[src/rtl/fp_add_arbiter_pkg.sv]
// Shared types and helpers for the fp_add_arbiter slice.
// It holds the datapath width, the in-flight tag record, and the index-width helper.
package fp_add_arb_pkg;

    localparam int FP_W      = 32;
    localparam int IDX_MAX_W = 3;   // wide enough for up to 8 requesters

    typedef struct packed {
        logic                 valid;
        logic [IDX_MAX_W-1:0] idx;
    } tag_t;

    function automatic int idx_w(input int n);
        return (n <= 2) ? 1 : $clog2(n);
    endfunction

endpackage

[src/rtl/fp_add_arbiter_if.sv]
// Requester and adder signal bundle for fp_add_arbiter.
// The slave modport is the arbiter side; the master modport is the requesters plus the adder.
interface fp_add_arbiter_if #(
    parameter int NREQ = 4
);
    import fp_add_arb_pkg::*;

    logic [NREQ-1:0]      req_valid;
    logic [NREQ*FP_W-1:0] req_a;
    logic [NREQ*FP_W-1:0] req_b;
    logic [NREQ-1:0]      req_ready;
    logic [FP_W-1:0]      add_a;
    logic [FP_W-1:0]      add_b;
    logic [FP_W-1:0]      add_s;
    logic [NREQ-1:0]      rsp_valid;
    logic [FP_W-1:0]      rsp_data;

    modport slave (
        input  req_valid, req_a, req_b, add_s,
        output req_ready, add_a, add_b, rsp_valid, rsp_data
    );

    modport master (
        output req_valid, req_a, req_b, add_s,
        input  req_ready, add_a, add_b, rsp_valid, rsp_data
    );

endinterface

[src/rtl/fp_add_arbiter_rr_arbiter.sv]
// Round-robin arbiter: combinational one-hot grant with the search starting at r_ptr.
// The pointer advances past the winner on every grant; because a grant implies valid, every grant is a handshake.
module rr_arbiter
    import fp_add_arb_pkg::*;
#(
    parameter int NREQ = 4,
    localparam int IW  = idx_w(NREQ)
) (
    input  logic            clk,
    input  logic            rst_n,
    input  logic [NREQ-1:0] i_valid,
    output logic [NREQ-1:0] o_grant,
    output logic [IW-1:0]   o_idx,
    output logic            o_any
);

    logic [IW-1:0] r_ptr;
    logic          w_hit_hi;
    logic [IW-1:0] w_idx_hi;
    logic [IW-1:0] w_idx_lo;
    logic [IW-1:0] w_idx;
    logic          w_any;
    logic [IW-1:0] w_ptr_nxt;

    // The lowest valid index at or above r_ptr wins; otherwise the lowest valid index overall (wrap).
    always_comb begin
        w_hit_hi = 1'b0;
        w_idx_hi = '0;
        w_idx_lo = '0;
        for (int i = NREQ - 1; i >= 0; i--) begin
            if (i_valid[i]) begin
                w_idx_lo = IW'(i);
                if (IW'(i) >= r_ptr) begin
                    w_hit_hi = 1'b1;
                    w_idx_hi = IW'(i);
                end
            end
        end
        w_any = |i_valid;
        w_idx = w_hit_hi ? w_idx_hi : w_idx_lo;
    end

    always_comb begin
        o_grant = '0;
        for (int i = 0; i < NREQ; i++) begin
            o_grant[i] = w_any && (w_idx == IW'(i));
        end
    end

    assign w_ptr_nxt = (w_idx == IW'(NREQ - 1)) ? '0 : w_idx + IW'(1);
    assign o_idx     = w_idx;
    assign o_any     = w_any;

    always_ff @(posedge clk or negedge rst_n) begin
        if (!rst_n) begin
            r_ptr <= '0;
        end else if (w_any) begin
            r_ptr <= w_ptr_nxt;
        end
    end

endmodule

[src/rtl/fp_add_arbiter.sv]
// Shares one pipelined FP adder among NREQ requesters, returning each sum to the requester that issued it.
// Optional FP_ADD_ARB_STATS_EN adds the stat_issued and stat_blocked counters.
module fp_add_arbiter
    import fp_add_arb_pkg::*;
#(
    parameter int NREQ = 4,
    parameter int LAT  = 4
) (
    input  logic             clk,
    input  logic             rst_n,
    fp_add_arbiter_if.slave  bus
`ifdef FP_ADD_ARB_STATS_EN
    ,
    output logic [FP_W-1:0]  stat_issued,
    output logic [FP_W-1:0]  stat_blocked
`endif
);

    localparam int IW = idx_w(NREQ);

    logic [NREQ-1:0] w_grant;
    logic [IW-1:0]   w_idx;
    logic            w_any;
    logic [FP_W-1:0] w_add_a;
    logic [FP_W-1:0] w_add_b;
    logic [NREQ-1:0] w_rsp_onehot;

    tag_t            r_tag [0:LAT];
    logic [NREQ-1:0] r_rsp_valid;
    logic [FP_W-1:0] r_rsp_data;

    rr_arbiter #(
        .NREQ (NREQ)
    ) u_arb (
        .clk     (clk),
        .rst_n   (rst_n),
        .i_valid (bus.req_valid),
        .o_grant (w_grant),
        .o_idx   (w_idx),
        .o_any   (w_any)
    );

    always_comb begin
        w_add_a = '0;
        w_add_b = '0;
        for (int i = 0; i < NREQ; i++) begin
            if (w_grant[i]) begin
                w_add_a = bus.req_a[i*FP_W +: FP_W];
                w_add_b = bus.req_b[i*FP_W +: FP_W];
            end
        end
    end

    assign bus.req_ready = w_grant;
    assign bus.add_a     = w_add_a;
    assign bus.add_b     = w_add_b;

    // Entry 0 plus LAT delay stages: the retiring tag lines up with add_s, which
    // settles LAT cycles after operand capture, so the sum is sampled at edge t+LAT+1.
    always_ff @(posedge clk or negedge rst_n) begin
        if (!rst_n) begin
            for (int k = 0; k <= LAT; k++) begin
                r_tag[k] <= '0;
            end
        end else begin
            r_tag[0] <= '{valid: w_any, idx: IDX_MAX_W'(w_idx)};
            for (int k = 1; k <= LAT; k++) begin
                r_tag[k] <= r_tag[k-1];
            end
        end
    end

    assign w_rsp_onehot = NREQ'(1) << r_tag[LAT].idx;

    always_ff @(posedge clk or negedge rst_n) begin
        if (!rst_n) begin
            r_rsp_valid <= '0;
            r_rsp_data  <= '0;
        end else if (r_tag[LAT].valid) begin
            r_rsp_valid <= w_rsp_onehot;
            r_rsp_data  <= bus.add_s;
        end else begin
            r_rsp_valid <= '0;
        end
    end

    assign bus.rsp_valid = r_rsp_valid;
    assign bus.rsp_data  = r_rsp_data;

`ifdef FP_ADD_ARB_STATS_EN
    logic [FP_W-1:0] r_stat_issued;
    logic [FP_W-1:0] r_stat_blocked;
    logic            w_blocked;

    assign w_blocked = |(bus.req_valid & ~w_grant);

    always_ff @(posedge clk or negedge rst_n) begin
        if (!rst_n) begin
            r_stat_issued  <= '0;
            r_stat_blocked <= '0;
        end else begin
            if (w_any) begin
                r_stat_issued <= r_stat_issued + FP_W'(1);
            end
            if (w_blocked) begin
                r_stat_blocked <= r_stat_blocked + FP_W'(1);
            end
        end
    end

    assign stat_issued  = r_stat_issued;
    assign stat_blocked = r_stat_blocked;
`endif

endmodule
[src/flat_wrapper.sv]
// flat-port wrapper written by rule: the top's interface ports become plain ports
module fp_add_arbiter_flat import fp_add_arb_pkg::*;
#(
    parameter int NREQ = 4,
    parameter int LAT  = 4
)
  (clk, rst_n, bus_req_valid, bus_req_a, bus_req_b, bus_add_s, bus_req_ready, bus_add_a, bus_add_b, bus_rsp_valid, bus_rsp_data);
  fp_add_arbiter_if #(.NREQ(NREQ)) bus_i ();
  input  logic clk;
  input  logic rst_n;
  input wire logic [$bits(bus_i.req_valid)-1:0] bus_req_valid;
  input wire logic [$bits(bus_i.req_a)-1:0] bus_req_a;
  input wire logic [$bits(bus_i.req_b)-1:0] bus_req_b;
  input wire logic [$bits(bus_i.add_s)-1:0] bus_add_s;
  output wire logic [$bits(bus_i.req_ready)-1:0] bus_req_ready;
  output wire logic [$bits(bus_i.add_a)-1:0] bus_add_a;
  output wire logic [$bits(bus_i.add_b)-1:0] bus_add_b;
  output wire logic [$bits(bus_i.rsp_valid)-1:0] bus_rsp_valid;
  output wire logic [$bits(bus_i.rsp_data)-1:0] bus_rsp_data;
  assign bus_i.req_valid = bus_req_valid;
  assign bus_i.req_a = bus_req_a;
  assign bus_i.req_b = bus_req_b;
  assign bus_i.add_s = bus_add_s;
  assign bus_req_ready = bus_i.req_ready;
  assign bus_add_a = bus_i.add_a;
  assign bus_add_b = bus_i.add_b;
  assign bus_rsp_valid = bus_i.rsp_valid;
  assign bus_rsp_data = bus_i.rsp_data;
  fp_add_arbiter #(.NREQ(NREQ), .LAT(LAT)) u_core (.clk(clk), .rst_n(rst_n), .bus(bus_i));
endmodule
[config.mk]
export PLATFORM = asap7
export DESIGN_NAME = fp_add_arbiter_flat
export DESIGN_NICKNAME = d
export VERILOG_FILES = /design/src/rtl/fp_add_arbiter_pkg.sv /design/src/rtl/fp_add_arbiter_if.sv /design/src/rtl/fp_add_arbiter_rr_arbiter.sv /design/src/rtl/fp_add_arbiter.sv /design/src/flat_wrapper.sv
export SDC_FILE = /design/constraint.sdc
export NUM_CORES = 1
export LEC_CHECK = 0
export ABC_AREA = 1
export BUFFER_PORTS_ARGS = -buffer_cell BUFx2_ASAP7_75t_R
export CAP_MARGIN = 15
export CORE_ASPECT_RATIO = 0.8
export CORE_MARGIN = 3
export CORE_UTILIZATION = 35
export CORNER = BC
export DETAILED_ROUTE_END_ITERATION = 8
export GPL_TIMING_DRIVEN = 0
export HOLD_SLACK_MARGIN = 8.0
export PLACE_DENSITY_LB_ADDON = 0.3
export SLEW_MARGIN = 20
export SYNTH_ARGS = -nofsm -noshare
export SYNTH_HDL_FRONTEND = slang
export SYNTH_HIERARCHICAL = 1
export SYNTH_MINIMUM_KEEP_SIZE = 0
export SYNTH_SLANG_ARGS = --single-unit
export TNS_END_PERCENT = 10
[constraint.sdc]
# times in ps, capacitances in fF
create_clock -name clk -period 330 [get_ports clk]
set_clock_uncertainty 20 [all_clocks]
set_input_delay 49.5 -clock clk [delete_from_list [all_inputs] [get_ports clk]]
set_output_delay 49.5 -clock clk [all_outputs]
set_load 10 [all_outputs]
After elaboration in Yosys (flattened, before gate mapping)
Index checks and enable logic that the tools add are counted.
- $add $sub $neg: 1
- $lt $le $gt $ge: 3
- equal/unequal tests: 3
- shifts and indexed selects: 1
- muxes and demuxes: 28
- reduce and logical (&&, ||, !) cells: 6
- operators with widths (kind ; count):
    2-to-1 mux 32 bit ; 8
    2-to-1 mux 2 bit ; 12
    2-to-1 mux 1 bit ; 7
    == test 2 bit (second input constant) ; 2
    greater-or-equal comparator 1 x 2 -> 1 bit (first input constant) ; 2
    logical AND 1 bit ; 4
    2-to-1 mux 4 bit ; 1
    OR reduction 4 bit ; 1
    << shifter 1 x 2 -> 4 bit (first input constant) ; 1
    adder 2 x 1 -> 2 bit (second input constant) ; 1
    == test 2 x 1 -> 1 bit (second input constant) ; 1
    greater-or-equal comparator 2 bit (first input constant) ; 1
    zero test 2 bit ; 1
- register bits: 53
- input port bits: 294
- output and inout bits: 104
- word-level logic and storage cells: 55

Logic depth before layout (Yosys ltp)
Gate-level depths: netlist of the first run.
- depth in word-level cells: 14
- mapped depth: 14
- mapped depth without buffers: 10

By module
Netlist of the first run, hierarchy kept.
- modules (own cells, without submodules) (module ; instances ; cells an instance ; area an instance (µm²) ; sequential area each (µm²)):
    fp_add_arbiter ; 1 ; 806 ; 86.751 ; 19.333
    rr_arbiter ; 1 ; 45 ; 5.059 ; 0.758

Worst setup path before layout of the first run
OpenSTA, ideal clock, no wires.
- path type: reg-to-output
- from: register u_core.u_arb.r_ptr[1]
- to: output port bus_add_a[11]
- arrival time: 276.6 ps
- data required time: 260.5 ps
- path slack: -16.1 ps
- cell stages (with the launch flop): 13
- buffers on the path: 2
- cells stage by stage: DFFASRHQNx1 > OAI21x1 > INVx1 > OAI21x1 > NAND2x1 > NAND2x1 > NOR2x1 > BUFx6f > BUFx3 > NAND2x1 > NOR2x1 > OAI21x1 > NAND2x1
- word-level cells in the longest chain between the ends: 14
- elaborated cells between the ends (all ways): 28
- classes of those cells: 3 x order compare; 3 x eq/ne; 17 x mux; 5 x reduce/logical
- ends and longest elaborated chain (element ; RTL line ; source):
    start: declaration ; fp_add_arbiter_rr_arbiter.sv:17 ; logic [IW-1:0] r_ptr;
    start signal: assignment ; fp_add_arbiter_rr_arbiter.sv:58 ; r_ptr <= w_ptr_nxt;
    greater-or-equal comparator 2 bit ; fp_add_arbiter_rr_arbiter.sv:33 ; if (IW'(i) >= r_ptr) begin
    2-to-1 mux 2 bit / 2-to-1 mux 1 bit (equally long branches) ; fp_add_arbiter_rr_arbiter.sv:33 ;
    2-to-1 mux 2 bit / 2-to-1 mux 1 bit (equally long branches) ; fp_add_arbiter_rr_arbiter.sv:31 ; if (i_valid[i]) begin
    2-to-1 mux 2 bit / 2-to-1 mux 1 bit (equally long branches) ; fp_add_arbiter_rr_arbiter.sv:33 ;
    2-to-1 mux 2 bit / 2-to-1 mux 1 bit (equally long branches) ; fp_add_arbiter_rr_arbiter.sv:31 ;
    2-to-1 mux 2 bit / 2-to-1 mux 1 bit (equally long branches) ; fp_add_arbiter_rr_arbiter.sv:33 ;
    2-to-1 mux 2 bit / 2-to-1 mux 1 bit (equally long branches) ; fp_add_arbiter_rr_arbiter.sv:31 ;
    2-to-1 mux 2 bit * ; fp_add_arbiter_rr_arbiter.sv:40 ; w_idx = w_hit_hi ? w_idx_hi : w_idx_lo;
    zero test 2 bit * ; fp_add_arbiter_rr_arbiter.sv:46 ; o_grant[i] = w_any && (w_idx == IW'(i));
    logical AND 1 bit * ; fp_add_arbiter_rr_arbiter.sv:46 ;
    net bus_req_ready[0] ; flat_wrapper.sv:15 ; output wire logic [$bits(bus_i.req_ready)-1:0] bus_req_ready;
    2-to-1 mux 32 bit * (4 in a row) ; fp_add_arbiter.sv:47 ; if (w_grant[i]) begin
    end: declaration ; flat_wrapper.sv:16 ; output wire logic [$bits(bus_i.add_a)-1:0] bus_add_a;
The timed path passes the listed nets; every way through them passes the cells marked *.

Worst setup path in the final report of the first run
- from: register u_core.u_arb.r_ptr[1]
- to: output port bus_add_b[30]
- word-level cells in the longest chain between the ends: 14
- elaborated cells between the ends (all ways): 28
- classes of those cells: 3 x order compare; 3 x eq/ne; 17 x mux; 5 x reduce/logical
- ends and longest elaborated chain (element ; RTL line ; source):
    greater-or-equal comparator 2 bit ; fp_add_arbiter_rr_arbiter.sv:33 ;
    2-to-1 mux 2 bit / 2-to-1 mux 1 bit (equally long branches) ; fp_add_arbiter_rr_arbiter.sv:33 ;
    2-to-1 mux 2 bit / 2-to-1 mux 1 bit (equally long branches) ; fp_add_arbiter_rr_arbiter.sv:31 ;
    2-to-1 mux 2 bit / 2-to-1 mux 1 bit (equally long branches) ; fp_add_arbiter_rr_arbiter.sv:33 ;
    2-to-1 mux 2 bit / 2-to-1 mux 1 bit (equally long branches) ; fp_add_arbiter_rr_arbiter.sv:31 ;
    2-to-1 mux 2 bit / 2-to-1 mux 1 bit (equally long branches) ; fp_add_arbiter_rr_arbiter.sv:33 ;
    2-to-1 mux 2 bit / 2-to-1 mux 1 bit (equally long branches) ; fp_add_arbiter_rr_arbiter.sv:31 ;
    2-to-1 mux 2 bit * ; fp_add_arbiter_rr_arbiter.sv:40 ;
    zero test 2 bit ; fp_add_arbiter_rr_arbiter.sv:46 ;
    logical AND 1 bit ; fp_add_arbiter_rr_arbiter.sv:46 ;
    2-to-1 mux 32 bit (3 in a row) ; fp_add_arbiter.sv:47 ;
    2-to-1 mux 32 bit * ; fp_add_arbiter.sv:47 ;
    end: declaration ; flat_wrapper.sv:17 ; output wire logic [$bits(bus_i.add_b)-1:0] bus_add_b;
Mark *: on every way between the ends. The rest lies on a longest branch, timed or not.

==> impl_metrics.toml, run 1 <==
[synthesis]
async_flop_share = 1.00
leading_register_cell_type_out_of_synthesis = "DFFASRHQNx1_ASAP7_75t_R"
synthesis.area_per_instance_sq_um = 0.108
synth.lib_cells_used.distinct = 20
synth.yosys.warnings = 34
mappedNetlistArea_sq_um = 91.8
synth_seq_cells = 53
netlist_instances = 851
synth-seq-area-share = 0.219

[timing]
final-max-slew-violation-count = 0
final_min_period_over_clock_period = 1.09
tightest_slew_ps = 197
rsz_0062_raised_after_global_routing = "true"
finalSetupViolations = 64
final-hold-violation-count = 0
timing.final.crit_period_ps = 360
whs_ps = 6.60
worst_slack_ps = -30.2
timing.fmax_mhz = 2780
timing.slew.headroom = 0.384

[clock_tree]
deepest_clock_path_buffer_count = 2
tritoncts_buffer_count = 5
clock-sinks = 53
clock-root-buffer = "BUFx4_ASAP7_75t_R"
clk_transition_reported_paths_ps = 22
cts-htree-levels = 2
clock_latency_ps = 44
tritoncts = "built"

[floorplan]
num_rows = 52
die_width_um = 24.1
core_area_sq_um = 253
floorplan.die_area_sq_um = 494
floorplan.initialDensity = 0.363
io_pins = 398
die_height_um = 20.5

[worst_setup_path]
endpoint_kind = "output pin"
arrival_ps = 291
cp_data_required_time_ps = 261
crit-reg2reg-capture = "u_core/u_arb/r_ptr[1]"
worst-r2r-cell-count = 8
timing.critical_path.fanout_max = 7
worst_path_cell_trace = "BUFx3 -> BUFx6f -> OAI21x1 -> OAI21x1 -> NAND2x2 -> INVx4 -> BUFx12f -> BUFx12f -> AOI21x1 -> INVx1 -> OAI21x1 -> NAND2x1 -> BUFx6f"
cp_slowest_cell = "DFFASRHQNx1_ASAP7_75t_R"
most_numerous_cell_on_the_critical_path = "OAI21x1_ASAP7_75t_R"
critical_path.max_stage_delay_ps = 57
r2r_slack_ps = 140
critPathLaunchType = "register"
crit_type = "register to output pin"
origin_of_the_critical_flop_to_flop_path = "u_core/u_arb/r_ptr[0]"

[drt]
drt_first_iter_violations = 143
detail_route.first_pass.iterations = 4
finalWirelength_mm = 3.80
m4WireLength_um = 594
route.detailed.drc = 0
wl_m3_mm = 1.36
route.detailed.vias_per_inst = 5.91
final_antenna_net_count = 0
num_vias = 8827
routedLengthm2_mm = 1.18
avgRoutedWirePerCell_um = 2.54

[power]
power_dens_cells_nw_per_um2 = 26900
seq_power_share = 0.074
internal-power_mw = 1.66
portion_of_total_power_attributed_to_combinational_logic = 0.885
p_sw_frac = 0.564
clockPowerShare = 0.041
power.switching_mw = 2.15
leakage_nw = 84.3
vdd.ir_drop.worst_v = 0.00589

[placed_design]
pre_cts_slack_ps = -15.3
finalWeightedCongestion = 0.560
port-buffer-count = 395
place_hpwl_mm = 3.23
dpl-instance-area_sq_um = 126

[global_route]
globalRouteOverflowTotal = 0
largest_net_degree_at_the_start_of_global_routing = 54
global_route_usage_sum = 0.0896
grt_pass1_wl_mm = 5.34
first_global_vias = 8644

[worst_hold_path]
worst_hold_path_type = "input port to asynchronous set/reset pin"

[finish]
final_nets = 1682
layout.core_utilization = 0.559
antenna_cells_inserted = 0
post_route_cells_drive_above_1_share = 0.415
layout-area-overhead-vs-synth_pct = 54.1
postLayoutCellArea_sq_um = 141

[job]
cap_viol_max_count = 0

[run_status]
status = "finished, violations left"
violations = "setup timing"
[worst max path at each step]
stage | from | end | slack (ps) | depth (start not counted)
6_report | u_core/u_arb/r_ptr[1] | bus_add_b[30] | -30 | 13
5_1_grt | u_core/u_arb/r_ptr[1] | bus_add_a[2] | -43 | 13
4_1_cts | u_core/u_arb/r_ptr[1] | bus_add_a[0] | -32 | 13
3_5_place_dp | u_core/u_arb/r_ptr[0] | bus_add_a[0] | -15 | 13
3_3_place_gp | u_core/u_arb/r_ptr[0] | bus_add_b[28] | -15 | 13
2_1_floorplan | u_core/u_arb/r_ptr[0] | bus_add_a[11] | -4 | 12
[worst max-delay path: cells and delay by family, from the launching register on]
family	cells	cell delay [ps]
AOI/OAI and AO/OA	4	45
and+or+nand+nor	2	25
DFF	1	57
buffers and inverters	7	108
[Yosys cell counts (4+ instances only)]
cell type                  n  share of area
BUFx12f_ASAP7_75t_R       15          0.043
BUFx2_ASAP7_75t_R         12         0.0095
BUFx3_ASAP7_75t_R         10         0.0095
AND3x1_ASAP7_75t_R         4         0.0038
INVx1_ASAP7_75t_R        186          0.089
AOI21x1_ASAP7_75t_R      133           0.17
NAND2x1_ASAP7_75t_R      199           0.19
OAI21x1_ASAP7_75t_R       70          0.089
AO21x1_ASAP7_75t_R        32          0.030
BUFx6f_ASAP7_75t_R        22          0.035
DFFASRHQNx1_ASAP7_75t_R   53           0.22
NOR2x1_ASAP7_75t_R       100          0.095
[cell families after synthesis]
family                 Yosys count  share of synthesized area
AO/OA/AOI/OAI                  235                      0.288
buffers and inverters          251                      0.191
flip-flops                      53                      0.219
other                            2                   0.000953
AND/OR/NAND/NOR                310                      0.301
[area by class of cell]
| class | count | area (sq um) |
|---|---|---|
| Buffer | 59 | 10.9 |
| Fill cell | 1450 | 112 |
| Tie cell | 53 | 2.32 |
| Tap cell | 104 | 3.03 |
| Clock buffer | 8 | 1.05 |
| Inverter | 189 | 8.38 |
| Sequential cell | 53 | 20.1 |
| Timing Repair Buffer | 482 | 40.6 |
| Multi-Input combinational cell | 545 | 55.1 |
[routing by layer]
metal | vias to the layer above | GRT usage | share of wire
M5 | 6 | 0.0889 | 0.17
M7 | - | 0 | 0
M4 | 263 | 0.0689 | 0.16
M2 | 4380 | 0.158 | 0.31
M1 | 3561 | - | -
M3 | 617 | 0.138 | 0.36
M6 | 0 | 0 | 0
[what timing repair did]
action | 4_1_cts | 5_1_grt
setup buffers | 10 | 1
gates cloned | 11 | 0
setup endpoints to repair | 64 | 64
gates resized for setup | 250 | 4
pin swaps | 20 | 13
hold buffers | 63 | 2
endpoints found under the hold margin | 33 | 2
[cell usage in the layout, fill, tap and decap left out, drive strengths merged, types with 4 or more instances in the layout]
cell type	instances
AOI21	133
TIEHI	53
NOR2	100
AND3	4
BUF	549
NAND2	202
INV	189
AO21	32
OAI21	70
DFFASRHQN	53
[through the flow]
| step | TNS, ps | power (mW) | cells |
|---|---|---|---|
| 6_report | -1690 | 3.81 | 1493 |
| 5_1_grt | -2443 | 3.94 | 1493 |
| 4_1_cts | -1789 | 3.83 | 1490 |
| 3_3_place_gp | -463 | 3.13 | 1401 |
| 2_1_floorplan | -194 | 2.61 | 902 |
| 3_5_place_dp | -556 | 3.15 | 1401 |
[registers in the layout (all words and copies together), names as in the netlist]
signal,flops
u_core/bus.rsp_valid,4
u_core/r_tag,15
u_core/u_arb/r_ptr,2
u_core/bus.rsp_data,32
[power by group through the flow]
| stage | clock network (mW) | registers (mW) | logic (mW) |
|---|---|---|---|
| 2_1_floorplan | 0 | 0.290 | 2.32 |
| 3_3_place_gp | 0 | 0.293 | 2.84 |
| 3_5_place_dp | 0 | 0.294 | 2.85 |
| 4_1_cts | 0.159 | 0.282 | 3.39 |
| 5_1_grt | 0.166 | 0.284 | 3.49 |
| 6_report | 0.157 | 0.282 | 3.37 |
No activity file was read; power rests on OpenSTA's default activity.
==> run 2, diff against run 1 <==
==> constraint.sdc (replaced) <==
# times in ps, capacitances in fF
create_clock -name clk -period 410 [get_ports clk]
set_clock_uncertainty 20 [all_clocks]
set_input_delay 61.5 -clock clk [delete_from_list [all_inputs] [get_ports clk]]
set_output_delay 61.5 -clock clk [all_outputs]
set_load 10 [all_outputs]
==> impl_metrics.toml, run 2 (same netlist as run 1, synthesis figures left out) <==
[run_status]
status = "complete, no violations"

[power]
vdd.ir_drop.worst_v = 0.00442
internal-power_mw = 0.983
power_dens_cells_nw_per_um2 = 20100
portion_of_total_power_attributed_to_combinational_logic = 0.874
seq_power_share = 0.087
power.switching_mw = 1.63
p_sw_frac = 0.623
fin_total_pwr_mw = 2.61
clockPowerShare = 0.039
leakage_nw = 72.3

[clock_tree]
clk_transition_reported_paths_ps = 21
tritoncts = "built"
tritoncts_buffer_count = 5
cts-htree-levels = 2
clock-root-buffer = "BUFx4_ASAP7_75t_R"
clock-sinks = 53
deepest_clock_path_buffer_count = 2
clock_latency_ps = 44

[worst_setup_path]
critPathLaunchType = "register"
cp_data_required_time_ps = 329
worst-r2r-cell-count = 7
crit_path_start = "u_core/u_arb/r_ptr[0]"
arrival_ps = 314
origin_of_the_critical_flop_to_flop_path = "u_core/u_arb/r_ptr[0]"
r2r_slack_ps = 233
crit_type = "register to output pin"
endpoint_kind = "output pin"
crit-reg2reg-capture = "u_core/u_arb/r_ptr[1]"
timing.critical_path.fanout_max = 10

[floorplan]
floorplan.initialDensity = 0.363
die_width_um = 24.1
floorplan.die_area_sq_um = 494
io_pins = 398
die_height_um = 20.5
core_area_sq_um = 253
num_rows = 52

[worst_hold_path]
timing.hold.worst.start = "u_core/r_tag[17]"
worst_hold_path_type = "register to register"
worst_hold_path.endpoint = "u_core/r_tag[13]"
worstHoldPathCells = 1

[timing]
timing.slew.headroom = 0.427
tightest_slew_ps = 183
whs_ps = 8.01
final-hold-violation-count = 0
timing.fmax_mhz = 2530
totalNegativeSetupSlack_ps = 0
finalSetupViolations = 0
timing.final.crit_period_ps = 395
final-max-slew-violation-count = 0
final_min_period_over_clock_period = 0.964

[global_route]
global_route_usage_sum = 0.0839
grt_pass1_wl_mm = 5.01
globalRouteOverflowTotal = 0
first_global_vias = 8225
largest_net_degree_at_the_start_of_global_routing = 54

[finish]
largest_register_ffs = 32
final_nets = 1636
mostFrequentLayoutCell = "BUFx2_ASAP7_75t_R"
antenna_cells_inserted = 0
layout_common_cells = "BUFx2_ASAP7_75t_R, NAND2x1_ASAP7_75t_R, INVx1_ASAP7_75t_R"
postLayoutCellArea_sq_um = 130
final_cell_count_no_fill = 1446
post_route_cells_drive_above_1_share = 0.381
layout-area-overhead-vs-synth_pct = 41.2

[placed_design]
place_hpwl_mm = 3.19
post-place-cells = 1401
port-buffer-count = 395
finalWeightedCongestion = 0.586
dpl-instance-area_sq_um = 126

[drt]
route.detailed.drc = 0
num_vias = 8501
finalWirelength_mm = 3.57
routedLengthm2_mm = 1.04
avgRoutedWirePerCell_um = 2.47
final_antenna_net_count = 0
m4WireLength_um = 670
wl_m3_mm = 1.22
route.detailed.vias_per_inst = 5.88
detail_route.first_pass.iterations = 4
drt_first_iter_violations = 132

[job]
cap_viol_max_count = 0
-- run 2: cell type report --
class / instances / area [sq um]
fill: 1463 / 124
multi-input combinational: 545 / 54.1
timing repair buffer: 433 / 31.7
sequential: 53 / 20.1
buffer: 62 / 9.33
inverter: 189 / 8.31
tap: 104 / 3.03
tie: 53 / 2.32
clock buffer: 7 / 0.758
-- run 2: metrics by stage --
stage                util  setup slack, ps
global route        0.512            -1.11
detailed placement  0.497             47.0
finish              0.512             14.6
floorplan               -             47.8
CTS                 0.509             1.37
global placement    0.497             48.6
-- run 2: worst max-delay path by stage --
stage | endpoint | slack, ps | cells past startpoint
2_1_floorplan | bus_add_a[11] | 48 | 13
3_3_place_gp | bus_add_a[25] | 49 | 14
3_5_place_dp | bus_add_a[25] | 47 | 14
4_1_cts | bus_add_a[25] | 1 | 13
5_1_grt | bus_add_b[24] | -1 | 13
6_report | bus_add_a[27] | 15 | 14
-- run 2: power groups by stage --
stage	Clock (mW)	Sequential (mW)	Combinational (mW)
floorplan	0	0.234	1.85
global placement	0	0.236	2.27
detailed placement	0	0.236	2.28
CTS	0.104	0.232	2.29
global route	0.109	0.228	2.38
finish	0.102	0.226	2.28
-- run 2: per-layer routing --
metal / GRT usage / share of wire / vias to the layer above
M7: 0 / 0 / -
M6: 0 / 0 / 0
M5: 0.0841 / 0.18 / 4
M4: 0.0797 / 0.19 / 260
M3: 0.123 / 0.34 / 614
M2: 0.141 / 0.29 / 4155
M1: - / - / 3468
-- run 2: critical path, cell delays in order, from the launching register on --
cell                     delay, ps
DFFASRHQNx1_ASAP7_75t_R         59
BUFx3_ASAP7_75t_R               22
AND2x2_ASAP7_75t_R              15
OAI21x1_ASAP7_75t_R             10
OAI21x1_ASAP7_75t_R             15
NAND2x2_ASAP7_75t_R             16
INVx1_ASAP7_75t_R               12
BUFx6f_ASAP7_75t_R              16
BUFx12f_ASAP7_75t_R             16
BUFx12f_ASAP7_75t_R             18
AOI21x1_ASAP7_75t_R              9
INVx1_ASAP7_75t_R                8
OAI21x1_ASAP7_75t_R             10
NAND2x1_ASAP7_75t_R              8
BUFx2_ASAP7_75t_R               26
-- run 2: what timing repair did --
| action | in CTS | in global routing |
|---|---|---|
| hold buffers | 31 | 1 |
| gates resized for setup | 0 | 5 |
| setup buffers | 0 | 6 |
| endpoints found under the hold margin | 31 | 1 |
| setup endpoints to repair | 0 | 61 |
==> run 3, diff against run 2 <==
==> constraint.sdc (replaced) <==
# times in ps, capacitances in fF
create_clock -name clk -period 440 [get_ports clk]
set_clock_uncertainty 20 [all_clocks]
set_input_delay 66 -clock clk [delete_from_list [all_inputs] [get_ports clk]]
set_output_delay 66 -clock clk [all_outputs]
set_load 10 [all_outputs]
==> impl_metrics.toml, run 3 (same netlist as run 1, synthesis figures left out) <==
[power]
vdd.ir_drop.worst_v = 0.00418
power.switching_mw = 1.51
leakage_nw = 70.4
clockPowerShare = 0.039
p_sw_frac = 0.627
seq_power_share = 0.090
portion_of_total_power_attributed_to_combinational_logic = 0.871
internal-power_mw = 0.898
power_dens_cells_nw_per_um2 = 19000

[global_route]
largest_net_degree_at_the_start_of_global_routing = 54
globalRouteOverflowTotal = 0
first_global_vias = 8050
global_route_usage_sum = 0.0835
grt_pass1_wl_mm = 4.97

[placed_design]
post-place-cells = 1401
finalWeightedCongestion = 0.586
place_hpwl_mm = 3.19
port-buffer-count = 395

[worst_setup_path]
worst-r2r-cell-count = 5
crit_type = "register to output pin"
endpoint_kind = "output pin"
origin_of_the_critical_flop_to_flop_path = "u_core/u_arb/r_ptr[1]"
timing.critical_path.fanout_max = 10
arrival_ps = 325
crit_path_start = "u_core/u_arb/r_ptr[1]"
cp_data_required_time_ps = 354
critPathLaunchType = "register"

[drt]
detail_route.first_pass.iterations = 4
avgRoutedWirePerCell_um = 2.52
route.detailed.vias_per_inst = 5.94
drt_first_iter_violations = 139
final_antenna_net_count = 0
finalWirelength_mm = 3.55
route.detailed.drc = 0
num_vias = 8364

[clock_tree]
clock-root-buffer = "BUFx4_ASAP7_75t_R"
hold_buffers_post_cts = 0
deepest_clock_path_buffer_count = 2
cts_post_setup_buffers_inserted = 0
tritoncts = "built"
clk_transition_reported_paths_ps = 21
ctsResizeCount = 0
clock-sinks = 53
tritoncts_buffer_count = 5
clock_latency_ps = 44
cts-htree-levels = 2

[finish]
layout_common_cells = "BUFx2_ASAP7_75t_R, NAND2x1_ASAP7_75t_R, INVx1_ASAP7_75t_R"
final_cell_count_no_fill = 1408
final_nets = 1598
layout-area-overhead-vs-synth_pct = 37.9
antenna_cells_inserted = 0
final.fill_count = 1470
largest_register_ffs = 32
mostFrequentLayoutCell = "BUFx2_ASAP7_75t_R"
post_route_cells_drive_above_1_share = 0.363

[timing]
final_min_period_over_clock_period = 0.934
tightest_slew_ps = 196
totalNegativeSetupSlack_ps = 0
timing.fmax_mhz = 2430
final-hold-violation-count = 0
rsz_0062_raised_after_global_routing = "false"
timing.final.crit_period_ps = 411
finalSetupViolations = 0
final-max-slew-violation-count = 0
timing.slew.headroom = 0.388

[floorplan]
die_height_um = 20.5
floorplan.die_area_sq_um = 494
die_width_um = 24.1
core_area_sq_um = 253
num_rows = 52
floorplan.initialDensity = 0.363
io_pins = 398

[worst_hold_path]
timing.hold.worst.start = "u_core/r_tag[17]"
worst_hold_path_type = "register to register"
worstHoldPathCells = 1

[job]
cap_viol_max_count = 0

[run_status]
status = "complete, no violations"
[run 3: cell types whose count changed in the layout (fill, tap and decap cells not counted), sizes merged]
cell / previous run / this run
BUF: 502 / 464
[run 3: power by group through the flow]
| stage | Combinational (mW) | Sequential (mW) | Clock (mW) |
|---|---|---|---|
| 4_1_cts | 2.12 | 0.216 | 0.0965 |
| 3_3_place_gp | 2.11 | 0.220 | 0 |
| 5_1_grt | 2.19 | 0.217 | 0.102 |
| 2_1_floorplan | 1.73 | 0.218 | 0 |
| 3_5_place_dp | 2.12 | 0.220 | 0 |
| 6_report | 2.10 | 0.216 | 0.0946 |
[run 3: stage by stage]
step	power (mW)	setup slack [ps]	hold slack (ps)	util	cell area, sq um
floorplan	1.95	68.8	10.8	-	94.0
global placement	2.33	69.6	11.1	0.497	126
detailed placement	2.34	68.0	11.1	0.497	126
CTS	2.44	26.9	9.63	0.500	127
global route	2.51	10.4	8.90	0.500	127
finish	2.41	29.1	8.15	0.500	127
[run 3: per-layer routing]
layer  share of wire  vias up  track usage  routed length [um]
M4              0.19      268       0.0799                 657
M6                 0        0            0                   0
M2              0.30     4107        0.141                1050
M7                 0        -            0                   0
M5              0.18        4       0.0843                 646
M1                 -     3392            -                   -
M3              0.34      593        0.121                1190
[run 3: cell type report]
class	instances	area, sq um	share of cell area
multi-input cells	545	54.1	0.427
repair buffers	395	28.8	0.227
flip-flops and latches	53	20.1	0.159
plain buffers	62	9.24	0.0730
inverters	189	8.31	0.0656
well taps	104	3.03	0.0239
tie cells	53	2.32	0.0183
clock buffers	7	0.758	0.00599
[run 3: final timing paths]
check	end	slack, ps
setup / recovery	bus_add_a[10]	29
hold / removal	u_core/r_tag[13]	8
setup reg to reg	u_core/u_arb/r_ptr[1]	262
hold reg to reg	u_core/r_tag[13]	8
max in group asynchronous	u_core/r_tag[19]	324
min in group asynchronous	u_core/bus.rsp_data[23]	26
[run 3: worst max-delay path, cell delays in order, from the launching register on]
cell and delay (ps):
DFFASRHQNx1_ASAP7_75t_R 63, OAI21x1_ASAP7_75t_R 26, INVx1_ASAP7_75t_R 10, OAI21x1_ASAP7_75t_R 10, NAND2x1_ASAP7_75t_R 16, NAND2x1_ASAP7_75t_R 18, NOR2x1_ASAP7_75t_R 14, BUFx6f_ASAP7_75t_R 19
BUFx3_ASAP7_75t_R 25, NAND2x1_ASAP7_75t_R 15, NOR2x1_ASAP7_75t_R 10, OAI21x1_ASAP7_75t_R 12, NAND2x1_ASAP7_75t_R 7, BUFx2_ASAP7_75t_R 25
